`src/rtl/nibble_demux.sv`:
```
// Registered 1-to-2 demultiplexer for the shared operand bus: steers tagged transfers into two
// banks and presents a complete pair with a valid/ack handshake. Optional NIBBLE_DEMUX_TIMEOUT_EN.
module nibble_demux #(
   parameter int unsigned WIDTH   = 4,
   parameter int unsigned TIMEOUT = 16
) (
   input  logic             Clock,
   input  logic             Reset,
   input  logic [WIDTH-1:0] D,
   input  logic             SEL,
   input  logic             DV,
   output logic             READY,
   output logic [WIDTH-1:0] Q1,
   output logic [WIDTH-1:0] Q0,
   output logic             PAIR_VALID,
   input  logic             ACK,
   output logic             OVERWRITE,
   output logic             TIMEOUT_ERR
);

   typedef enum logic [1:0] {StEmpty, StHave0, StHave1, StFull} state_e;

   state_e state;
   logic   accept;
   logic   timeout_hit;

   assign READY  = (state != StFull);
   assign accept = DV && READY;

`ifdef NIBBLE_DEMUX_TIMEOUT_EN
   localparam int unsigned CntW = $clog2(TIMEOUT + 1);

   logic [CntW-1:0] cnt;
   logic            partial;

   assign partial     = (state == StHave0) || (state == StHave1);
   // An accept on the expiry edge wins over the timeout.
   assign timeout_hit = partial && !accept && (cnt == CntW'(TIMEOUT - 1));

   always_ff @(posedge Clock or posedge Reset) begin
      if (Reset) begin
         cnt         <= '0;
         TIMEOUT_ERR <= 1'b0;
      end else begin
         TIMEOUT_ERR <= timeout_hit;
         if (!partial || accept || timeout_hit) begin
            cnt <= '0;
         end else begin
            cnt <= cnt + 1'b1;
         end
      end
   end
`else
   logic unused_timeout_cfg;

   assign unused_timeout_cfg = ^TIMEOUT;
   assign timeout_hit        = 1'b0;
   assign TIMEOUT_ERR        = 1'b0;
`endif

   always_ff @(posedge Clock or posedge Reset) begin
      if (Reset) begin
         state      <= StEmpty;
         Q1         <= '0;
         Q0         <= '0;
         PAIR_VALID <= 1'b0;
         OVERWRITE  <= 1'b0;
      end else begin
         OVERWRITE <= 1'b0;
         if (accept) begin
            if (SEL) begin
               Q1 <= D;
            end else begin
               Q0 <= D;
            end
         end
         case (state)
            StEmpty: begin
               if (accept) begin
                  state <= SEL ? StHave1 : StHave0;
               end
            end
            StHave0: begin
               if (accept) begin
                  if (SEL) begin
                     state      <= StFull;
                     PAIR_VALID <= 1'b1;
                  end else begin
                     OVERWRITE <= 1'b1;
                  end
               end else if (timeout_hit) begin
                  state <= StEmpty;
               end
            end
            StHave1: begin
               if (accept) begin
                  if (!SEL) begin
                     state      <= StFull;
                     PAIR_VALID <= 1'b1;
                  end else begin
                     OVERWRITE <= 1'b1;
                  end
               end else if (timeout_hit) begin
                  state <= StEmpty;
               end
            end
            StFull: begin
               if (ACK) begin
                  state      <= StEmpty;
                  PAIR_VALID <= 1'b0;
               end
            end
            default: begin
               state      <= StEmpty;
               PAIR_VALID <= 1'b0;
            end
         endcase
      end
   end

endmodule

```
`config.mk`:
```
export PLATFORM = ihp-sg13g2
export DESIGN_NAME = nibble_demux
export DESIGN_NICKNAME = d
export VERILOG_FILES = /design/src/rtl/nibble_demux.sv
export SDC_FILE = /design/constraint.sdc
export NUM_CORES = 1
export LEC_CHECK = 0
export ABC_AREA = 0
export BUFFER_PORTS_ARGS = -buffer_cell sg13g2_buf_2
export CAP_MARGIN = 5
export CORE_AREA = 24 24 87 90
export CTS_CLUSTER_SIZE = 7
export DETAILED_ROUTE_END_ITERATION = 7
export DIE_AREA = 0 0 111 114
export GPL_ROUTABILITY_DRIVEN = 0
export PLACE_DENSITY_LB_ADDON = 0.08
export SLEW_MARGIN = 20
export SYNTH_ARGS = -nofsm -noshare
export SYNTH_HDL_FRONTEND = slang
export SYNTH_SLANG_ARGS = --single-unit
```
`constraint.sdc`:
```
create_clock -name Clock -period 0.8 [get_ports Clock]
set_input_delay 0.04 -clock Clock [delete_from_list [all_inputs] [get_ports Clock]]
set_output_delay 0.04 -clock Clock [all_outputs]
set_load 0.05 [all_outputs]
```
; ---- Word-level counts from Yosys, hierarchy flattened
; Cells that the tools add are included.
[classes]
n_addsub = 0
n_mul = 0
div_mod_pow = 0
order_cmp = 0
n_eq_ne = 10
shift = 0
n_mux = 19
n_bitwise = 1
n_reduce_logical = 7
[op_table]
columns = op, n
row1 = 2-bit 2-to-1 mux, 7
row2 = "2-bit inequality test, second input constant", 7
row3 = 6-bit AND reduction, 2
row4 = 1-bit 2-to-1 mux, 9
row5 = 2-bit case mux with 4 select lines, 1
row6 = "2-bit == test, second input constant", 2
row7 = 2-bit AND reduction, 2
row8 = 1-bit case mux with 3 select lines, 1
row9 = 3-bit nonzero test, 1
row10 = "2-bit by 1-bit == test with 1-bit output, second input constant", 1
row11 = 2-bit zero test, 1
row12 = 1-bit case mux with 2 select lines, 1
row13 = 1-bit logical AND, 1
row14 = 1-bit inverter, 1
[totals]
regBits = 12
latchBits = 0
ramBits = 0
rom_bits = 0
out_inout_bits = 12
wordCells = 42
memories = 0

; ---- Depth between registers and ports, before layout
[logic_depth]
ltp_word = 4
mapped_depth = 4

; ---- Worst setup path before layout
; OpenSTA, ideal clock, no wires.
[synth_timing]
path_kind = flip-flop to flip-flop
startpoint = register state[0]
endpoint = register Q1[0]
arrival_time_ns = 0.620
t_required_ns = 0.677
setup_slack_ns = 0.056
path_stages_with_launch = 5
path_buffers = 0
synth_period_minus_slack_ns = 0.744
path_cell_list = dfrbpq_1 and2_2 inv_4 nand2b_2 mux2_1
[synth_between]
elab_chain_len = 3
[synth_rtl]
columns = item, line_no
row1 = "start, declared", 23  ; state_e state;
row2 = "start signal, assigned", 63  ; state <= StEmpty;
row3 = "start signal, assigned", 80  ; state <= SEL ? StHave1 : StHave0;
row4 = "start signal, assigned", 86  ; state <= StFull;
row5 = 2-bit inequality test, 27  ; assign READY = (state != StFull);
row6 = named net READY, 12  ; output logic READY,
row7 = 1-bit logical AND, 28  ; assign accept = DV && READY;
row8 = 2-bit AND reduction (no line), n/a
row9 = "end signal, assigned", 64  ; Q1 <= '0;
row10 = "end signal, assigned", 72  ; Q1 <= D;
row11 = "end, declared", 13  ; output logic [WIDTH-1:0] Q1,
; The timed path passes the listed nets, and every way through them passes these cells.
; A chain may end at the register's enable or synchronous reset.

; ---- Worst setup path after layout
[layout_timing]
startpoint = register state[1]
endpoint = register Q0[3]
[layout_between]
elab_chain_len = 3
[layout_rtl]
columns = item, line_no
row1 = 2-bit inequality test, 27
row2 = 1-bit logical AND, 28
row3 = 2-bit AND reduction (no line), n/a
row4 = "end signal, assigned", 65  ; Q0 <= '0;
row5 = "end signal, assigned", 74  ; Q0 <= D;
row6 = "end, declared", 14  ; output logic [WIDTH-1:0] Q0,
; No other way between the ends.

==> out/qor.yml <==
status: "complete, no violations"
fp.dieW_um: 111
grt_max_degree: 9
row_count: 16
skew_ns: 0.00665
io_pins: 21
rsz0062_at_grt: "false"
cts_buffers: 3
hold_viol_final: 0
nets: 76
dp_hpwl_um: 1530
synth_top_area_share_pct: 62.4
worstPathCellList: "and2_2 > inv_4 > nand2_2 > mux2_1"
vias: 363
coreArea_um2: 3800
via_per_inst: 5.58
max_stage_delay_ns: 0.22
root_buffer: "buf_2"
cp.arrival_ns: 0.80
synth_compound_area_share_pct: 4.81
syn2layout_area_growth_pct: 23.7
synth_cells: 42
worstSetupEndpointType: "flop"
clock_latency_ns: 0.17
maxCapViolCount: 0
layout_setup_ws_ns: 0.0538
synth.distinct_cells: 19
worst_pin_slew_ns: 0.153
synth_comb_area_leader: "multiplexers"
post-route-util_pct: 30.6
synth_top_cell_by_area: "dfrbpq_1"
post-place-cells: 62
fin_crit_sh_pct: 93.3
drc: 0
die_h_um: 114
grt_busiest_layer: "Metal2"
cts_resized: 0
cts_hold_buf: 0
grt_pass1_wl_um: 2860
cp.required_ns: 0.85
gr-total-overflow: 0
final_common_cell: "buf_2"
ys_ff_latch: 12
r2r_cells: 4
ys_seq_area_share_pct: 62.4
slew_violations: 0
clock.fmax_mhz: 1340
p_leak_nw: 170
endpoint: "Q0[3]"
reg2reg_to: "Q0[3]"
first_pass_iters: 4
slew_headroom_pct: 93.9
ant_nets: 0
drv_fanout: 0
worst_hold_slack_ns: 0.0213
hold_path.class: "in2reg"
die_area_um2: 12700
crit_type: "reg2reg"
ys_warn_count: 1
cts_setup_buffers: 0
place_ws_ns: 0.0597
grt_use_metal4_pct: 0
syn_area_per_cell_um2: 22.4
num_antenna_cells: 0
cts_tree: "built"
final_cell_mix: "22 x buf_2, 12 x dfrbpq_1, 8 x mux2_1"
min_period_ns: 0.746
htree_levels: 1
clk_pin_slew_ns: 0.07
finalSetupViolCount: 0
critPathLaunchType: "flop"
initial_core_util_pct: 24.8
r2r_slack_ns: 0.05
path_max_fanout: 4
cts_buffer_depth: 2
metal2_usage_pct: 5.01
antenna_found_initial: 0
finalSetupTns_ns: 0
critPathLaunch: "state[1]"
final_cells: 65
synth-xor-area-share_pct: 0
use_metal3_pct: 4.01
cts.sinks: 12
numPortBuffers: 19
taps: 0
drt_iter0_markers: 31
synth_mux_area_share_pct: 15.4
wl_um: 1870
synthTopCellsByArea: "dfrbpq_1 62%, mux2_1 15%, nor2b_1 2.9%"
drive_above_1_share_pct: 43.1
p_per_area_nw_per_um2: 2130
peakVddDrop_mv: 6.41
track_usage_pct: 2.23
reg2reg_from: "state[1]"
crit_slowest_cell: "dfrbpq_1"
grt_pass1_vias: 405
synth_nets: 51
avgRoutedWirePerCell_um: 28.8
synthSimpleGateAreaFrac_pct: 13.5
syn_area_um2: 942
## worst max-delay path, delay by kind of cell, from the launching register on
family / cells / cell delay [ns]
flops: 1 / 0.22
simple gates: 2 / 0.21
mux: 1 / 0.17
buf+inv: 1 / 0.04
## worst min-delay path by stage
stage / start / end / slack (ns) / cells past startpoint
finish: ACK / state[0] / 0.02 / 2
global route: ACK / state[0] / 0.01 / 2
CTS: ACK / state[0] / 0.02 / 2
detailed placement: ACK / state[0] / 0.21 / 2
global placement: ACK / state[0] / 0.22 / 2
floorplan: ACK / state[0] / 0.11 / 1
## state kept, by name, summed over array words and instances, names as in the netlist
name,count
OVERWRITE,1
PAIR_VALID,1
Q0,4
Q1,4
state,2
## synthesized netlist by cell type, drive strengths merged
master / instances
a221oi: 1
nand4: 1
and2: 1
buf: 1
a21oi: 1
inv: 3
dfrbpq: 12
nor2b: 4
nor2: 2
nand3: 1
a22oi: 2
mux2: 8
tielo: 1
nand2b: 2
nand2: 2
## logic make-up (layout without fill, tap and decap cells)
kind of cell / count (synthesis) / in the layout
multiplexers: 8 / 8
flip-flops: 12 / 12
other: 1 / 1
buffers and inverters: 4 / 27
AO/OA/AOI/OAI: 4 / 4
AND/OR/NAND/NOR: 13 / 13
## power breakdown
group	internal, W	switching, W
Combinational	0.000357	0.000665
Sequential	0.00118	0.0000873
Clock	0.0000752	0.000119
Total	0.00161	0.000871
## per-layer routing
layer | routed length [µm] | vias to the layer above
Metal1 | - | 198
Metal2 | 918 | 165
Metal3 | 953 | 0
Metal4 | 0 | 0
Metal5 | 0 | -
## per-stage QoR
step / total power (W) / area, µm²
6_report: 0.00249 / 1160
5_1_grt: 0.00263 / 1160
4_1_cts: 0.00252 / 1160
3_5_place_dp: 0.00232 / 1140
3_3_place_gp: 0.00233 / 1140
2_1_floorplan: 0.00201 / 942
## layout make-up
cell class / count / area, µm²
Clock buffer: 3 / 27.2
Fill cell: 257 / 2640
Inverter: 3 / 21.8
Multi-Input combinational cell: 25 / 318
Sequential cell: 12 / 588
Tie cell: 1 / 7.26
Timing Repair Buffer: 21 / 203
No activity file was read; power rests on OpenSTA's default activity.
